File: src/rtl/cacheline_adapter_if.sv
// rtl/cacheline_adapter_if.sv - upstream line port and memory burst port of the cacheline adapter
interface cacheline_adapter_if;
  logic [255:0] line_i;
  logic [255:0] line_o;
  logic [31:0]  address_i;
  logic         read_i;
  logic         write_i;
  logic         resp_o;
  logic [63:0]  burst_i;
  logic [63:0]  burst_o;
  logic [31:0]  address_o;
  logic         read_o;
  logic         write_o;
  logic         resp_i;

  modport slave (
    input  line_i, address_i, read_i, write_i, burst_i, resp_i,
    output line_o, resp_o, burst_o, address_o, read_o, write_o
  );

  modport master (
    output line_i, address_i, read_i, write_i, burst_i, resp_i,
    input  line_o, resp_o, burst_o, address_o, read_o, write_o
  );
endinterface

File: src/rtl/cacheline_adapter.sv
// rtl/cacheline_adapter.sv - converts 256-bit line reads/writes into four 64-bit memory beats
module cacheline_adapter (
  input  logic               clk,
  input  logic               rst,
  cacheline_adapter_if.slave bus
);

  typedef enum logic [1:0] {
    IDLE  = 2'd0,
    READ  = 2'd1,
    WRITE = 2'd2,
    DONE  = 2'd3
  } state_e;

  state_e         state_q, state_d;
  logic [1:0]     k_q, k_d;
  logic [31:0]    addr_q, addr_d;
  logic [255:0]   wline_q, wline_d;
  logic [255:0]   rline_q, rline_d;
  logic [31:0]    aligned_addr;

  assign aligned_addr = bus.address_i & 32'hFFFF_FFE0;

  always_ff @(posedge clk) begin
    if (rst) begin
      state_q <= IDLE;
      k_q     <= 2'd0;
      addr_q  <= 32'd0;
      wline_q <= 256'd0;
      rline_q <= 256'd0;
    end else begin
      state_q <= state_d;
      k_q     <= k_d;
      addr_q  <= addr_d;
      wline_q <= wline_d;
      rline_q <= rline_d;
    end
  end

  // Read wins over write when both are requested in the same IDLE cycle.
  always_comb begin
    state_d = state_q;
    k_d     = k_q;
    addr_d  = addr_q;
    wline_d = wline_q;
    rline_d = rline_q;
    case (state_q)
      IDLE: begin
        if (bus.read_i) begin
          addr_d  = aligned_addr;
          k_d     = 2'd0;
          state_d = READ;
        end else if (bus.write_i) begin
          addr_d  = aligned_addr;
          wline_d = bus.line_i;
          k_d     = 2'd0;
          state_d = WRITE;
        end
      end
      READ: begin
        if (bus.resp_i) begin
          rline_d[{k_q, 6'd0} +: 64] = bus.burst_i;
          k_d = k_q + 2'd1;
          if (k_q == 2'd3) state_d = DONE;
        end
      end
      WRITE: begin
        if (bus.resp_i) begin
          k_d = k_q + 2'd1;
          if (k_q == 2'd3) state_d = DONE;
        end
      end
      DONE: state_d = IDLE;
      default: state_d = IDLE;
    endcase
  end

  assign bus.read_o    = (state_q == READ);
  assign bus.write_o   = (state_q == WRITE);
  assign bus.resp_o    = (state_q == DONE);
  assign bus.address_o = addr_q;
  assign bus.line_o    = rline_q;
  assign bus.burst_o   = (state_q == WRITE) ? wline_q[{k_q, 6'd0} +: 64] : 64'd0;

endmodule

File: src/flat_wrapper.sv
// flat-port wrapper written by rule: the top's interface ports become plain ports
module cacheline_adapter_flat 
  (clk, rst, bus_line_i, bus_address_i, bus_read_i, bus_write_i, bus_burst_i, bus_resp_i, bus_line_o, bus_resp_o, bus_burst_o, bus_address_o, bus_read_o, bus_write_o);
  cacheline_adapter_if bus_i ();
  input  logic clk;
  input  logic rst;
  input wire logic [$bits(bus_i.line_i)-1:0] bus_line_i;
  input wire logic [$bits(bus_i.address_i)-1:0] bus_address_i;
  input wire logic [$bits(bus_i.read_i)-1:0] bus_read_i;
  input wire logic [$bits(bus_i.write_i)-1:0] bus_write_i;
  input wire logic [$bits(bus_i.burst_i)-1:0] bus_burst_i;
  input wire logic [$bits(bus_i.resp_i)-1:0] bus_resp_i;
  output wire logic [$bits(bus_i.line_o)-1:0] bus_line_o;
  output wire logic [$bits(bus_i.resp_o)-1:0] bus_resp_o;
  output wire logic [$bits(bus_i.burst_o)-1:0] bus_burst_o;
  output wire logic [$bits(bus_i.address_o)-1:0] bus_address_o;
  output wire logic [$bits(bus_i.read_o)-1:0] bus_read_o;
  output wire logic [$bits(bus_i.write_o)-1:0] bus_write_o;
  assign bus_i.line_i = bus_line_i;
  assign bus_i.address_i = bus_address_i;
  assign bus_i.read_i = bus_read_i;
  assign bus_i.write_i = bus_write_i;
  assign bus_i.burst_i = bus_burst_i;
  assign bus_i.resp_i = bus_resp_i;
  assign bus_line_o = bus_i.line_o;
  assign bus_resp_o = bus_i.resp_o;
  assign bus_burst_o = bus_i.burst_o;
  assign bus_address_o = bus_i.address_o;
  assign bus_read_o = bus_i.read_o;
  assign bus_write_o = bus_i.write_o;
  cacheline_adapter u_core (.clk(clk), .rst(rst), .bus(bus_i));
endmodule
File: config.mk
export PLATFORM = ihp-sg13g2
export DESIGN_NAME = cacheline_adapter_flat
export DESIGN_NICKNAME = d
export VERILOG_FILES = /design/src/rtl/cacheline_adapter_if.sv /design/src/rtl/cacheline_adapter.sv /design/src/flat_wrapper.sv
export SDC_FILE = /design/constraint.sdc
export NUM_CORES = 1
export LEC_CHECK = 0
export ABC_CLOCK_PERIOD_IN_PS = 1400
export BUFFER_PORTS_ARGS = -buffer_cell sg13g2_buf_2
export CORE_AREA = 18 18 318 321
export DETAILED_ROUTE_END_ITERATION = 10
export DIE_AREA = 0 0 336 339
export PLACE_DENSITY = 0.87
export SETUP_SLACK_MARGIN = 0.02
export SYNTH_ARGS = -nofsm -noshare
export SYNTH_HDL_FRONTEND = slang
export SYNTH_SLANG_ARGS = --single-unit
File: constraint.sdc
create_clock -name clk -period 1.4 [get_ports clk]
set_input_delay 0.14 -clock clk [delete_from_list [all_inputs] [get_ports clk]]
set_output_delay 0.14 -clock clk [all_outputs]
set_load 0.03 [all_outputs]
File: ihp-sg13g2_excerpts/config.mk
# From ihp-sg13g2/config.mk (excerpt)
# The design's config.mk overrides what is set with ?=.
export DONT_USE_CELLS += \
sg13g2_lgcp_1 \
sg13g2_sighold \
sg13g2_slgcp_1 \
sg13g2_dfrbp_2
export CORE_MARGIN ?= 17.5
export PLACE_DENSITY ?= 0.65
export MIN_ROUTING_LAYER    ?= Metal2
export MAX_ROUTING_LAYER    ?= Metal5
File: ihp-sg13g2_excerpts/tech.lef
# From ihp-sg13g2/lef/sg13g2_tech.lef (excerpt)
LAYER Metal2
  TYPE ROUTING ;
  DIRECTION VERTICAL ;
  PITCH 0.48 ;
  WIDTH 0.20 ;
END Metal2
LAYER Metal3
  TYPE ROUTING ;
  DIRECTION HORIZONTAL ;
  PITCH 0.42 ;
  WIDTH 0.20 ;
END Metal3
LAYER Metal4
  TYPE ROUTING ;
  DIRECTION VERTICAL ;
  PITCH 0.48 ;
  WIDTH 0.20 ;
END Metal4
LAYER Metal5
  TYPE ROUTING ;
  DIRECTION HORIZONTAL ;
  PITCH 0.42 ;
  WIDTH 0.20 ;
END Metal5
# From ihp-sg13g2/lef/sg13g2_stdcell.lef (excerpt)
SITE CoreSite
  CLASS CORE ;
  SIZE 0.48 BY 3.78 ;
END CoreSite
File: ihp-sg13g2_excerpts/setRC.tcl
# From ihp-sg13g2/setRC.tcl (excerpt)
# Resistance in kohm and capacitance in pF, per um of wire. Final timing uses extracted values instead.
set_layer_rc -layer Metal2 -resistance 2.53519E-03 -capacitance 1.69121E-04
set_layer_rc -layer Metal3 -resistance 1.54329E-03 -capacitance 1.82832E-04
set_layer_rc -layer Metal4 -resistance 6.31424E-04 -capacitance 1.66454E-04
set_layer_rc -layer Metal5 -resistance 6.84051E-04 -capacitance 8.57431E-05
set_wire_rc -signal -resistance 2.07259E-03 -capacitance 1.73072E-04
set_wire_rc -clock -resistance 2.48603E-03 -capacitance 1.44812E-04
File: ihp-sg13g2_excerpts/cells.lib
/* An excerpt, not the whole library; the values are those that the flow read. Cells: for some kinds
   of gate, the type with the most instances after synthesis of the first run. Some cells of the
   worst setup path after synthesis of the first run are included. Delay tables are given for some
   arcs of that path, cut to the rows and columns near its slews and loads. Where several tables fit
   an arc's edges, the slowest sets its delay; tables that set no delay on this path are left out.
   Other cells, attributes and tables are omitted. */
/* ihp-sg13g2/lib/sg13g2_stdcell_typ_1p20V_25C.lib */
library (sg13g2_stdcell_typ_1p20V_25C) {
  delay_model : table_lookup;
  capacitive_load_unit (1,pf);
  leakage_power_unit : "1pW";
  time_unit : "1ns";
  voltage_unit : "1V";
  nom_temperature : 25;
  nom_voltage : 1.2;
  operating_conditions (sg13g2_stdcell_typ_1p20V_25C) {
    process : 1;
    temperature : 25;
    voltage : 1.2;
  }
  lu_table_template (TIMING_DELAY_7x7ds1) {
    variable_1 : input_net_transition;
    variable_2 : total_output_net_capacitance;
  }
  cell (sg13g2_a21oi_1) {
    area : 9.072;
    cell_leakage_power : 114.477;
    pin (Y) {
      direction : "output";
      function : "!((A1*A2)+B1)";
    }
    pin (A1) {
      direction : "input";
      capacitance : 0.00301392;
    }
    pin (A2) {
      direction : "input";
      capacitance : 0.00304949;
    }
    pin (B1) {
      direction : "input";
      capacitance : 0.00287829;
    }
  }
  cell (sg13g2_and3_2) {
    area : 12.7008;
    pin (X) {
      direction : "output";
      function : "(A*B*C)";
      timing () {
        related_pin : "B";
        timing_sense : positive_unate;
        timing_type : combinational;
        cell_rise (TIMING_DELAY_7x7ds1) {
          index_1 ("0.0186, 0.0966");
          index_2 ("0.001, 0.0468, 0.078");
          values ( \
            "0.121094, 0.210044, 0.255274", \
            "0.153584, 0.242931, 0.288392" \
          );
        }
      }
    }
    pin (A) {
      direction : "input";
      capacitance : 0.00255446;
    }
    pin (B) {
      direction : "input";
      capacitance : 0.00252396;
    }
    pin (C) {
      direction : "input";
      capacitance : 0.00252784;
    }
  }
  cell (sg13g2_buf_16) {
    area : 45.36;
    pin (X) {
      direction : "output";
      function : "A";
      timing () {
        related_pin : "A";
        timing_sense : positive_unate;
        timing_type : combinational;
        cell_rise (TIMING_DELAY_7x7ds1) {
          index_1 ("0.0186, 0.0966");
          index_2 ("0.001, 0.3744");
          values ( \
            "0.0559696, 0.129942", \
            "0.09361, 0.168776" \
          );
        }
      }
    }
    pin (A) {
      direction : "input";
      capacitance : 0.0170499;
    }
  }
  cell (sg13g2_buf_8) {
    area : 23.5872;
    pin (X) {
      direction : "output";
      function : "A";
      timing () {
        related_pin : "A";
        timing_sense : positive_unate;
        timing_type : combinational;
        cell_rise (TIMING_DELAY_7x7ds1) {
          index_1 ("0.0186, 0.0966, 0.174");
          index_2 ("0.001, 0.1872, 0.312");
          values ( \
            "0.0558704, 0.128711, 0.172578", \
            "0.0936785, 0.167695, 0.211413", \
            "0.118276, 0.194256, 0.23788" \
          );
        }
      }
    }
    pin (A) {
      direction : "input";
      capacitance : 0.00856578;
    }
  }
  cell (sg13g2_dfrbpq_1) {
    area : 48.9888;
    cell_leakage_power : 510.516;
    pin (Q) {
      direction : "output";
      function : "IQ";
      timing () {
        related_pin : "CLK";
        timing_sense : non_unate;
        timing_type : rising_edge;
        cell_rise (TIMING_DELAY_7x7ds1) {
          index_1 ("0.0186, 0.0966");
          index_2 ("0.001, 0.0234");
          values ( \
            "0.156312, 0.221556", \
            "0.193883, 0.259702" \
          );
        }
      }
    }
    pin (CLK) {
      direction : "input";
      capacitance : 0.00276968;
    }
    pin (D) {
      direction : "input";
      capacitance : 0.00141962;
    }
    pin (RESET_B) {
      direction : "input";
      capacitance : 0.00508666;
    }
    ff (IQ,IQN) {
      clear : "RESET_B'";
      clocked_on : "CLK";
      next_state : "D";
    }
  }
  cell (sg13g2_mux2_1) {
    area : 18.144;
    pin (X) {
      direction : "output";
      function : "(!S*A0)+(S*A1)";
      timing () {
        related_pin : "S";
        timing_sense : negative_unate;
        timing_type : combinational;
        when : "(A0 * !A1)";
        cell_fall (TIMING_DELAY_7x7ds1) {
          index_1 ("0.0186, 0.0966, 0.174");
          index_2 ("0.001, 0.0234");
          values ( \
            "0.138607, 0.204684", \
            "0.171992, 0.237997", \
            "0.193266, 0.259153" \
          );
        }
      }
    }
    pin (A0) {
      direction : "input";
      capacitance : 0.00278055;
    }
    pin (A1) {
      direction : "input";
      capacitance : 0.00288461;
    }
    pin (S) {
      direction : "input";
      capacitance : 0.00505031;
    }
  }
  cell (sg13g2_nor2b_1) {
    area : 9.072;
    cell_leakage_power : 130.258;
    pin (Y) {
      direction : "output";
      function : "!(A+!B_N)";
    }
    pin (A) {
      direction : "input";
      capacitance : 0.00292348;
    }
    pin (B_N) {
      direction : "input";
      capacitance : 0.00226593;
    }
  }
  cell (sg13g2_nor2b_2) {
    area : 12.7008;
    pin (Y) {
      direction : "output";
      function : "!(A+!B_N)";
      timing () {
        related_pin : "B_N";
        timing_sense : positive_unate;
        timing_type : combinational;
        cell_rise (TIMING_DELAY_7x7ds1) {
          index_1 ("0.0186, 0.0966");
          index_2 ("0.001, 0.0468");
          values ( \
            "0.0785573, 0.213982", \
            "0.116584, 0.252127" \
          );
        }
      }
    }
    pin (A) {
      direction : "input";
      capacitance : 0.00567165;
    }
    pin (B_N) {
      direction : "input";
      capacitance : 0.00268047;
    }
  }
}
Word-level counts from Yosys, hierarchy flattened:

Cells that the tools add are included.
W data, S select, Z words.

* muxes and demuxes: 13
* reductions and logical operators: 9
* eq/ne operators: 7
* bitwise operators: 1
* add/sub/neg operators: 2
* shifts and indexed selects: 3

Operators with widths (count)
* $bwmux W256: 1
* $shift A64 B10 Y256 const A: 1
* $shiftx A256 B9 Y64: 1
* $shiftx A64 B10 Y256: 1
* $mux W32: 2
* $mux W64: 1
* $mux W2: 7
* $neg A8 Y10: 1
* $reduce_and A3 Y1: 3
* $eq A2 B2 Y1 const B: 3
* $pmux W2 S3: 1
* $ne A2 B1 Y1 const B: 2
* $pmux W2 S2: 1
* $reduce_and A2 Y1: 2
* $reduce_bool A2 Y1: 2
* $ne A3 B3 Y1 const B: 1
* $add A2 B1 Y2 const B: 1
* $eq A2 B1 Y1 const B: 1
* $logic_not A2 Y1: 1
* $reduce_or A2 Y1: 1
* $not A1 Y1: 1

* logic and storage cells: 40
* bits in registers: 548
* input port bits: 357
* output and inout bits: 355

Depth between registers and ports, before layout:

Gate-level depths: netlist of the first run.

* word-level depth: 4
* depth in mapped cells: 8
* depth with buffers taken out: 3

Least setup slack after synthesis of the first run:

No wires, ideal clock.

* path kind: register -> register
* from: reg u_core.state_q[0]
* to: reg u_core.rline_q[196], in the netlist u_core.bus.line_o[196]
* required time: 1278 ps
* clock period less this slack: 1079 ps
* buffers on the path: 4
* path slack: 321 ps
* arrival time: 957 ps
* stages on the path, launching flop included: 8
* library setup time: 122 ps
* cells stage by stage: dfrbpq_1 buf_16 nor2b_2 buf_8 and3_2 buf_8 buf_8 mux2_1

* longest elaborated chain between the ends: 2

RTL lines
* from (decl): line cacheline_adapter.sv:15 `state_e state_q, state_d;`
* from (signal assigned): line cacheline_adapter.sv:32 `state_q <= state_d;`
* $eq A2 B1 Y1
* named net bus_read_o: line flat_wrapper.sv:17 `output wire logic [$bits(bus_i.read_o)-1:0] bus_read_o;`
* $reduce_and A2 Y1 (no line)
* to (signal assigned): line cacheline_adapter.sv:36 `rline_q <= rline_d;`
* to (decl): line cacheline_adapter.sv:19 `logic [255:0] rline_q, rline_d;`

The timed path passes the listed nets, and every way through them passes these cells.
A chain may end at the register's enable or synchronous reset.

Worst setup path after layout of the first run:

* from: reg u_core.k_q[0]
* to: out bus_burst_o[46]

* longest elaborated chain between the ends: 2

RTL lines
* from (decl): line cacheline_adapter.sv:16 `logic [1:0] k_q, k_d;`
* from (signal assigned): line cacheline_adapter.sv:33 `k_q <= k_d;`
* $shiftx A256 B9 Y64: line cacheline_adapter.sv:83 `assign bus.burst_o = (state_q == WRITE) ? wline_q[{k_q, 6'd0} +: 64] : 64'd0;`
* $mux W64: line cacheline_adapter.sv:83
* to (decl): line flat_wrapper.sv:15 `output wire logic [$bits(bus_i.burst_o)-1:0] bus_burst_o;`

Every way passes these cells.

Cells and area after synthesis of the first run, for the excerpt's cell types:

Instances and area
* dfrbpq_1: count 543, total area 26600.9 um^2
* nor2b_1: count 323, total area 2930.3 um^2
* a21oi_1: count 288, total area 2612.7 um^2
* mux2_1: count 256, total area 4644.9 um^2
* buf_8: count 38, total area 896.3 um^2
* buf_16: count 20, total area 907.2 um^2
* nor2b_2: count 2, total area 25.4 um^2
* and3_2: count 1, total area 12.7 um^2
* other types (19): count 922, total area 10498.1 um^2
* all cells: count 2393, total area 49128.5 um^2

Slew, load and delay along the worst setup path after synthesis of the first run:

No wires, ideal clock.

* path kind: register -> register
* clock arrival at the launching flip-flop: 0.0000 ns

Arc by arc
* dfrbpq_1: timing arc CLK to Q, transitions rise to rise, input slew 0.0000 ns, fanout 1, output load 0.0173 pF, cell delay 0.1948 ns
* buf_16: timing arc A to X, transitions rise to rise, input slew 0.0798 ns, fanout 9, output load 0.0283 pF, cell delay 0.0910 ns
* nor2b_2: timing arc B_N to Y, transitions rise to rise, input slew 0.0239 ns, fanout 1, output load 0.0087 pF, cell delay 0.1039 ns
* buf_8: timing arc A to X, transitions rise to rise, input slew 0.0547 ns, fanout 6, output load 0.0450 pF, cell delay 0.0907 ns
* and3_2: timing arc B to X, transitions rise to rise, input slew 0.0371 ns, fanout 1, output load 0.0087 pF, cell delay 0.1438 ns
* buf_8: timing arc A to X, transitions rise to rise, input slew 0.0450 ns, fanout 9, output load 0.0675 pF, cell delay 0.0948 ns
* buf_8: timing arc A to X, transitions rise to rise, input slew 0.0475 ns, fanout 10, output load 0.0510 pF, cell delay 0.0895 ns
* mux2_1: timing arc S to X, transitions rise to fall, input slew 0.0396 ns, fanout 1, output load 0.0014 pF, cell delay 0.1489 ns

* arrival time: 0.9575 ns
* required time: 1.2780 ns
* path slack: 0.3206 ns

==> summary.txt, run 1 <==
row cnt - 79
Antenna Nets Post-Route - 0
DRC - 0
final setup vio count - 35
TritonCTS Sinks - 543
CTS root buf - buf_16
min cycle time layout - 1.47 ns
largest net degree at the start of global routing - 17
Req. time, crit path - 1.26 ns
per-cell routed wire length - 43.1 um
Total Wirelength - 185000 um
Die ar. - 0.114 sq mm
setup TNS - -0.698 ns
synthesis-stage register bit count - 543
worst-skew pair later-pin latency - 0.35 ns
post-detail-place hpwl - 102000 um
clock skew - 0.0241 ns
core outline area - 0.0894 sq mm
Critical Path Max Stage Delay - 0.29 ns
most common cell after layout, fill and taps aside - buf_2
I/O Pins - 712
Overflow after GRT - 0
critical path startpoint category - register
Gate Count Post-Synth - 2393
Setup Crit Path Kind - register to primary output
initial core utilization - 54.9%
vias - 29865
GP Congestion - 0.593
Pins Over Slew Limit - 0
worst hold slack - 0.103 ns
share of layout cells above drive strength 1 - 24.8%
initial DRC count - 3928
Buf/Inv on CP - 4
synthesized area per cell - 20.5 sq um
synthesis-to-layout area growth - 46.1%
wl on Metal2 - 87200 um
FMAX - 682 MHz
final setup margin - -0.0659 ns
Finished Core Util - 80.2%
number of fill cells - 2679
Setup crit end kind - primary output
most frequent cells in the layout - 734 x buf_2, 543 x tiehi, 539 x dfrbpq_1, 322 x nor2b_1, 305 x buf_1
Max clock buf depth - 3
Die H - 339 um
CTS tree - built
Ys Warns - 1
first-pass GRT wire length - 238000 um
all-layer global routing usage - 18.8%
Rel. slew slack - 83.5%
PD cells - 580 mW/mm^2
Max rail drop VDD - 14.3 mV
initial antenna violation count - 2
Post-Syn Area - 0.0491 sq mm
Placed Cells - 3857
CTS Buf Count - 85
Power Total - 41.6 mW
Final Hold Fails - 0
chip width - 336 um
Worst EP arrival - 1.33 ns
max-fanout violation count - 1
RSZ-0062 raised after global routing - yes
Leak Pwr - 1920 nW
critical-path cell with the highest stage delay - mux4_1
CP cell instances - buf_8 -> buf_16 -> buf_1 -> mux4_1 -> and2_1 -> buf_4
DR WL Metal3 - 62200 um
Post-DP Area - 0.0597 sq mm
Final #Nets - 4633
Min-Delay Path Class - input pin to register
Post-Layout Cell Count - 4290
DRT Pass-1 Iters - 5
Tapcells - 0
actual slew at the worst max-slew pin - 0.414 ns
failing checks - fanout limit, setup timing
Post-Place Setup Slack - 0.0846 ns
status - finished with violations
Metal4 wire length - 35400 um
vias in the first global route - 27129
via/cell ratio - 6.96
CTS H-tree depth - 4
Cell variety after synth - 27
Max-cap violations - 0
port bufs - 701
post-synthesis sequential area ratio - 54.1%
Tcrit/Tclk final - 105%
CP max FO - 7
Design Area, Final - 0.0718 sq mm
CTS clk-pin slew, worst paths - 0.03 ns
Worst path top cell family by delay - buffers and inverters
[cells in the mapped netlist]
master | instances | share of area (%)
inv_1 | 2 | 0.022
buf_16 | 20 | 1.8
a221oi_1 | 1 | 0.030
a21oi_1 | 288 | 5.3
nor4_1 | 2 | 0.044
nor2_1 | 4 | 0.059
mux4_1 | 64 | 5.0
buf_2 | 67 | 1.2
and2_1 | 66 | 1.2
o21ai_1 | 284 | 5.2
and3_2 | 1 | 0.026
dfrbpq_1 | 543 | 54
nand2_1 | 2 | 0.030
nand2b_1 | 1 | 0.018
tielo | 1 | 0.015
nor2b_1 | 323 | 6.0
buf_8 | 38 | 1.8
or2_1 | 3 | 0.055
nor2b_2 | 2 | 0.052
and3_1 | 1 | 0.026
buf_4 | 71 | 2.1
mux2_1 | 256 | 9.5
tiehi | 1 | 0.015
nand3_1 | 286 | 5.3
xor2_1 | 1 | 0.030
nand3b_1 | 2 | 0.052
buf_1 | 63 | 0.93
[timing repair]
action | CTS | global route
gates resized for setup | 115 | 264
endpoints found under the setup margin | 65 | 435
setup buffers | 12 | 37
pin swaps | 10 | 33
endpoints found under the hold margin | 276 | 8
hold buffers | 276 | 8
[tightest hold or removal path, stage by stage]
cell and delay (ns):
buf_2 0.06, nor2b_1 0.09, mux2_1 0.12
[kinds of logic after synthesis]
| kind of cell | share of synthesized area (%) |
|---|---|
| other | 0.0295 |
| muxes | 14.4 |
| buffers and inverters | 7.96 |
| xor gates and xnor gates | 0.0295 |
| DFF | 54.1 |
| and+or+nand+nor | 12.8 |
| AOI/OAI and AO/OA | 10.6 |
[final cells by class]
cell class / count / area [sq um] / share of cell area (%)
inverters: 2 / 10.9 / 0.0152
clock buffers: 97 / 4400 / 6.13
flip-flops and latches: 543 / 26600 / 37.1
repair buffers: 1509 / 18000 / 25.1
diodes: 3 / 16.3 / 0.0228
tie cells: 548 / 3980 / 5.54
multi-input cells: 1587 / 18700 / 26.1
clock inverters: 1 / 5.44 / 0.00758
[flip-flops by register name, summed over array words and instances (netlist names)]
register,flops
u_core.wline_q,256
u_core.bus.address_o,27
u_core.k_q,2
u_core.state_q,2
u_core.bus.line_o,256
[power breakdown]
part / internal [mW] / switching [mW] / total (mW)
Sequential: 21.6 / 0.239 / 21.9
Clock: 10.1 / 5.36 / 15.4
Combinational: 1.99 / 2.37 / 4.36
[final timing paths]
kind,startpoint,endpoint,slack (ns),depth (start not counted)
max reg2reg,u_core.state_q[0],u_core.wline_q[120],-0.02,8
min reg2reg,u_core.wline_q[253],u_core.wline_q[253],0.31,2
min,bus_burst_i[57],u_core.bus.line_o[121],0.10,3
max,u_core.k_q[0],bus_burst_o[46],-0.07,6
[metal layers]
| metal | global-route usage, % | share of wire [%] |
|---|---|---|
| Metal2 | 48.0 | 47 |
| Metal4 | 7.81 | 19 |
| Metal3 | 22.6 | 34 |
| Metal5 | 0 | 0.12 |
No activity file was read; power rests on OpenSTA's default activity.
==> run 2, diff against run 1 <==
--- a/config.mk
+++ b/config.mk
@@ -6,11 +6,11 @@
 export NUM_CORES = 1
 export LEC_CHECK = 0
 export ABC_CLOCK_PERIOD_IN_PS = 1400
-export BUFFER_PORTS_ARGS = -buffer_cell sg13g2_buf_2
-export CORE_AREA = 18 18 318 321
+export BUFFER_PORTS_ARGS = -buffer_cell sg13g2_buf_4
+export CORE_AREA = 18 18 343 346
 export DETAILED_ROUTE_END_ITERATION = 10
-export DIE_AREA = 0 0 336 339
-export PLACE_DENSITY = 0.87
+export DIE_AREA = 0 0 361 364
+export PLACE_DENSITY = 0.76
 export SETUP_SLACK_MARGIN = 0.02
 export SYNTH_ARGS = -nofsm -noshare
 export SYNTH_HDL_FRONTEND = slang
==> summary.txt, run 2 (same netlist as run 1, synthesis figures left out) <==
Switching Share - 17.6% (was 19.1%)
I/O Pins - 712 (unchanged)
initial DRC count - 1821 (was 3928)
TritonCTS Sinks - 543 (unchanged)
diode count - 0 (was 3)
min cycle time layout - 1.42 ns (was 1.47 ns)
actual slew at the worst max-slew pin - 0.305 ns (was 0.414 ns)
Final Hold Fails - 0 (unchanged)
largest net degree at the start of global routing - 17 (unchanged)
most common cell after layout, fill and taps aside - buf_4 (was buf_2)
critical path startpoint category - register (unchanged)
Max clock buf depth - 3 (unchanged)
number of fill cells - 4297 (was 2679)
first-pass GRT wire length - 206000 um (was 238000 um)
DRC - 0 (unchanged)
Antenna Nets Post-Route - 0 (unchanged)
DRT Pass-1 Iters - 4 (was 5)
initial core utilization - 46.6% (was 54.9%)
Die H - 364 um (was 339 um)
initial antenna violation count - 0 (was 2)
worst hold slack - 0.0932 ns (was 0.103 ns)
PD cells - 551 mW/mm^2 (was 580 mW/mm^2)
clock skew - 0.0302 ns (was 0.0241 ns)
Max rail drop VDD - 19.6 mV (was 14.3 mV)
CTS H-tree depth - 4 (unchanged)
GP Congestion - 0.616 (was 0.593)
RSZ-0062 raised after global routing - yes (unchanged)
combinational power share - 10.4% (was 10.5%)
CTS tree - built (unchanged)
most frequent cells in the layout - 704 x buf_4, 543 x tiehi, 540 x dfrbpq_1, 322 x nor2b_1, 318 x dlygate4sd3_1 (was 734 x buf_2, 543 x tiehi, 539 x dfrbpq_1, 322 x nor2b_1, 305 x buf_1)
Overflow after GRT - 0 (unchanged)
CP max FO - 7 (unchanged)
failing checks - fanout limit, setup timing (unchanged)
FMAX - 704 MHz (was 682 MHz)
final setup vio count - 4 (was 35)
Pins Over Slew Limit - 0 (unchanged)
Setup crit end kind - primary output (unchanged)
vias in the first global route - 25114 (was 27129)
Tapcells - 0 (unchanged)
Finished Core Util - 70.8% (was 80.2%)
CTS clk-pin slew, worst paths - 0.03 ns (about the same)
share of layout cells above drive strength 1 - 23.4% (was 24.8%)
Leak Pwr - 2700 nW (was 1920 nW)
via/cell ratio - 5.90 (was 6.96)
Setup Crit Path Kind - register to primary output (unchanged)
synthesis-to-layout area growth - 52.0% (was 46.1%)
Req. time, crit path - 1.26 ns (about the same)
Rel. slew slack - 87.8% (was 83.5%)
Total Wirelength - 147000 um (was 185000 um)
Final #Nets - 4617 (was 4633)
max-fanout violation count - 1 (unchanged)
Placed Cells - 3828 (was 3857)
Post-Layout Cell Count - 4271 (was 4290)
Min-Delay Path Class - input pin to register (unchanged)
vias - 25207 (was 29865)
Seq pwr share - 53.0% (was 52.5%)
Max-cap violations - 0 (unchanged)
Clk pwr share - 36.5% (was 37.0%)
Tcrit/Tclk final - 102% (was 105%)
Die ar. - 0.131 sq mm (was 0.114 sq mm)
final setup margin - -0.0214 ns (was -0.0659 ns)
CTS root buf - buf_16 (unchanged)
chip width - 361 um (was 336 um)
Internal Power - 33.9 mW (was 33.7 mW)
row cnt - 86 (was 79)
post-detail-place hpwl - 102000 um (about the same)
status - finished with violations (unchanged)
CTS Buf Count - 85 (unchanged)
per-cell routed wire length - 34.4 um (was 43.1 um)
port bufs - 701 (unchanged)
core outline area - 0.105 sq mm (was 0.0894 sq mm)
all-layer global routing usage - 13.8% (was 18.8%)
worst-skew pair later-pin latency - 0.36 ns (was 0.35 ns)
Worst EP arrival - 1.28 ns (was 1.33 ns)
Psw - 7.25 mW (was 7.97 mW)
[run 2: cell count changes in the layout (fill, tap and decap cells not counted), sizes merged]
cell         previous run  this run
dlygate4sd3           284       318
buf                  1322      1272
antennanp               3         0
[run 2: final timing paths]
path	startpoint	end	slack [ns]	depth (start not counted)
setup / recovery	u_core.k_q[1]	bus_burst_o[6]	-0.02	5
hold reg to reg	u_core.wline_q[90]	u_core.wline_q[90]	0.30	2
hold / removal	bus_burst_i[54]	u_core.bus.line_o[118]	0.09	3
setup reg to reg	u_core.k_q[0]	u_core.bus.line_o[231]	0.05	7
[run 2: metrics by stage]
step	setup WS [ns]	setup TNS (ns)	area (sq um)	power, mW
2_1_floorplan	0.321	0	53100	24.0
3_3_place_gp	0.111	0	63700	25.2
3_5_place_dp	0.0989	0	63700	25.3
4_1_cts	-0.0622	-1.81	73400	40.8
5_1_grt	-0.0987	-2.85	74700	42.0
6_report	-0.0214	-0.0664	74700	41.2
[run 2: layout make-up]
type / instances / area (sq um) / area share [%]
Clock buffer: 97 / 4400 / 5.89
Clock inverter: 1 / 5.44 / 0.00729
Inverter: 2 / 10.9 / 0.0146
Multi-Input combinational cell: 1587 / 18600 / 25.0
Sequential cell: 543 / 26600 / 35.6
Tie cell: 548 / 3980 / 5.33
Timing Repair Buffer: 1493 / 21000 / 28.2
[run 2: timing repair]
action                                  4_1_cts  5_1_grt
hold endpoints to repair                    284      100
endpoints found under the setup margin       65      182
pin swaps                                    21       24
resized for setup                            57       76
setup buffers                                11       19
hold buffers                                284       34
[run 2: metal layers]
layer / GRT usage [%] / vias up / wire length [um]
Metal1: - / 12157 / -
Metal2: 33.6 / 11920 / 74200
Metal3: 22.1 / 1106 / 65000
Metal4: 0.730 / 24 / 7650
Metal5: 0 / - / 235
[run 2: power by group through the flow]
| stage | sequential (mW) | clock (mW) | combinational, mW |
|---|---|---|---|
| final | 21.8 | 15.0 | 4.30 |
| after global routing | 21.8 | 15.7 | 4.55 |
| after CTS | 21.8 | 15.0 | 3.94 |
| after detailed placement | 22.0 | 0 | 3.32 |
| after global placement | 22.0 | 0 | 3.27 |
| after floorplan | 22.0 | 0 | 1.94 |
[run 2: critical path, cell delays in order (launching register included)]
cell and delay [ns]:
dfrbpq_2 0.24, buf_16 0.11, buf_1 0.09, mux4_1 0.28
and2_1 0.12, buf_4 0.10
==> run 3, diff against run 2 <==
--- a/config.mk
+++ b/config.mk
@@ -7,9 +7,9 @@
 export LEC_CHECK = 0
 export ABC_CLOCK_PERIOD_IN_PS = 1400
 export BUFFER_PORTS_ARGS = -buffer_cell sg13g2_buf_4
-export CORE_AREA = 18 18 343 346
+export CORE_AREA = 18 18 437 273
 export DETAILED_ROUTE_END_ITERATION = 10
-export DIE_AREA = 0 0 361 364
+export DIE_AREA = 0 0 455 291
 export PLACE_DENSITY = 0.76
 export SETUP_SLACK_MARGIN = 0.02
 export SYNTH_ARGS = -nofsm -noshare
==> summary.txt, run 3 (same netlist as run 1, synthesis figures left out) <==
CP max FO - 8 (was 7)
Final #Nets - 4576 (was 4617)
worst-skew pair later-pin latency - 0.34 ns (was 0.36 ns)
CTS H-tree depth - 4 (unchanged)
FMAX - 725 MHz (was 704 MHz)
Max rail drop VDD - 8.29 mV (was 19.6 mV)
GP Congestion - 0.520 (was 0.616)
Leak Pwr - 2780 nW (was 2700 nW)
chip width - 455 um (was 361 um)
CTS root buf - buf_16 (unchanged)
via/cell ratio - 5.97 (was 5.90)
Switching Share - 17.7% (was 17.6%)
number of fill cells - 4437 (was 4297)
Post-Layout Cell Count - 4230 (was 4271)
hold endpoint - u_core.wline_q[138] (was u_core.bus.line_o[118])
status - finished with violations (unchanged)
hold path startpoint - bus_line_i[138] (was bus_burst_i[54])
Rel. slew slack - 87.9% (was 87.8%)
Psw - 7.27 mW (was 7.25 mW)
Multi-input gate area - 0.0187 sq mm (was 0.0186 sq mm)
Tapcells - 0 (unchanged)
combinational power share - 10.0% (was 10.4%)
PD cells - 559 mW/mm^2 (was 551 mW/mm^2)
diode count - 0 (unchanged)
Internal Power - 33.7 mW (was 33.9 mW)
CTS Buf Count - 85 (unchanged)
vias - 25265 (was 25207)
RR Startpoint - u_core.state_q[1] (was u_core.k_q[0])
Setup Crit Path Kind - register to primary output (unchanged)
Worst R2R Setup Slack - 0.06 ns (was 0.05 ns)
CTS tree - built (unchanged)
actual slew at the worst max-slew pin - 0.304 ns (was 0.305 ns)
all-layer global routing usage - 13.9% (was 13.8%)
Storage cell area - 0.0266 sq mm (about the same)
most common cell after layout, fill and taps aside - buf_4 (unchanged)
TritonCTS Sinks - 543 (unchanged)
Overflow after GRT - 0 (unchanged)
initial DRC count - 2145 (was 1821)
reg2reg path depth - 9 (was 7)
Max clock buf depth - 3 (unchanged)
Min-Delay Path Class - input pin to register (unchanged)
port bufs - 701 (unchanged)
Clk pwr share - 36.8% (was 36.5%)
DRC - 0 (unchanged)
per-cell routed wire length - 34.8 um (was 34.4 um)
Post-DP Area - 0.0636 sq mm (was 0.0637 sq mm)
Power Total - 41.0 mW (was 41.2 mW)
RSZ-0062 raised after global routing - yes (unchanged)
Setup crit end kind - primary output (unchanged)
critical path startpoint category - register (unchanged)
post-detail-place hpwl - 111000 um (was 102000 um)
Total Wirelength - 147000 um (about the same)
Req. time, crit path - 1.26 ns (about the same)
most frequent cells in the layout - 686 x buf_4, 543 x tiehi, 539 x dfrbpq_1, 340 x buf_1, 322 x nor2b_1 (was 704 x buf_4, 543 x tiehi, 540 x dfrbpq_1, 322 x nor2b_1, 318 x dlygate4sd3_1)
Design Area, Final - 0.0734 sq mm (was 0.0747 sq mm)
hold depth - 3 (unchanged)
core outline area - 0.106 sq mm (was 0.105 sq mm)
Seq pwr share - 53.2% (was 53.0%)
first-pass GRT wire length - 210000 um (was 206000 um)
clock skew - 0.00887 ns (was 0.0302 ns)
Antenna Nets Post-Route - 0 (unchanged)
failing checks - fanout limit (was fanout limit, setup timing)
Die ar. - 0.132 sq mm (was 0.131 sq mm)
reg-to-reg critical path endpoint - u_core.wline_q[133] (was u_core.bus.line_o[231])
initial core utilization - 46.3% (was 46.6%)
initial antenna violation count - 0 (unchanged)
vias in the first global route - 25636 (was 25114)
Max-cap violations - 0 (unchanged)
final setup vio count - 0 (was 4)
max-fanout violation count - 1 (unchanged)
Worst EP arrival - 1.24 ns (was 1.28 ns)
Tcrit/Tclk final - 98.5% (was 102%)
CTS clk-pin slew, worst paths - 0.03 ns (about the same)
row cnt - 67 (was 86)
Final Hold Fails - 0 (unchanged)
share of layout cells above drive strength 1 - 22.9% (was 23.4%)
Die H - 291 um (was 364 um)
I/O Pins - 712 (unchanged)
DRT Pass-1 Iters - 5 (was 4)
Pins Over Slew Limit - 0 (unchanged)
synthesis-to-layout area growth - 49.5% (was 52.0%)
min cycle time layout - 1.38 ns (was 1.42 ns)
Placed Cells - 3848 (was 3828)
largest net degree at the start of global routing - 17 (unchanged)
-- run 3: power groups by stage --
stage / Clock [mW] / Combinational (mW) / Sequential (mW)
global route: 15.7 / 4.35 / 21.9
floorplan: 0 / 1.94 / 22.0
CTS: 15.1 / 3.88 / 21.8
detailed placement: 0 / 3.28 / 22.0
finish: 15.1 / 4.09 / 21.8
global placement: 0 / 3.23 / 22.0
-- run 3: worst max path at each step --
stage                      start                endpoint
2_1_floorplan  u_core.state_q[0]  u_core.bus.line_o[196]
3_3_place_gp          bus_resp_i  u_core.bus.line_o[194]
3_5_place_dp   u_core.state_q[1]     u_core.wline_q[198]
4_1_cts            u_core.k_q[0]         bus_burst_o[27]
5_1_grt            u_core.k_q[0]         bus_burst_o[27]
6_report           u_core.k_q[0]         bus_burst_o[35]
-- run 3: area by class of cell --
class	instances	share of cell area, %
Sequential cell	543	36.2
Timing Repair Buffer	1452	26.9
Multi-Input combinational cell	1587	25.4
Clock buffer	97	5.99
Tie cell	548	5.42
Inverter	2	0.0148
Clock inverter	1	0.00741
-- run 3: per-stage QoR --
| stage | setup TNS [ns] | hold slack, ns | setup WS (ns) | util (%) |
|---|---|---|---|---|
| final | 0 | 0.0404 | 0.0207 | 69.3 |
| after global routing | -2.79 | 0.00479 | -0.0818 | 69.3 |
| after CTS | -0.593 | 0.0000871 | -0.0507 | 68.8 |
| after detailed placement | 0 | 0.296 | 0.116 | 60.0 |
| after global placement | 0 | 0.291 | 0.140 | 60.0 |
| after floorplan | 0 | 0.247 | 0.321 | - |
-- run 3: critical path, cell delays in order, from the launching register on --
cell and delay, ns:
dfrbpq_2 0.19, buf_8 0.09, buf_16 0.09, buf_16 0.09
mux4_1 0.25, and2_1 0.10, buf_8 0.09
-- run 3: timing repair --
| action | in CTS | in global routing |
|---|---|---|
| endpoints found under the hold margin | 268 | 2 |
| endpoints found under the setup margin | 65 | 88 |
| pin swaps | 18 | 14 |
| gates resized for setup | 78 | 53 |
| setup buffers | 8 | 6 |
| hold buffers | 268 | 2 |
-- run 3: layer usage --
metal	vias up	track usage [%]	routed length, um
Metal4	16	1.39	9900
Metal2	12060	36.7	80800
Metal3	1131	19.6	56300
Metal5	-	0	112
Metal1	12058	-	-
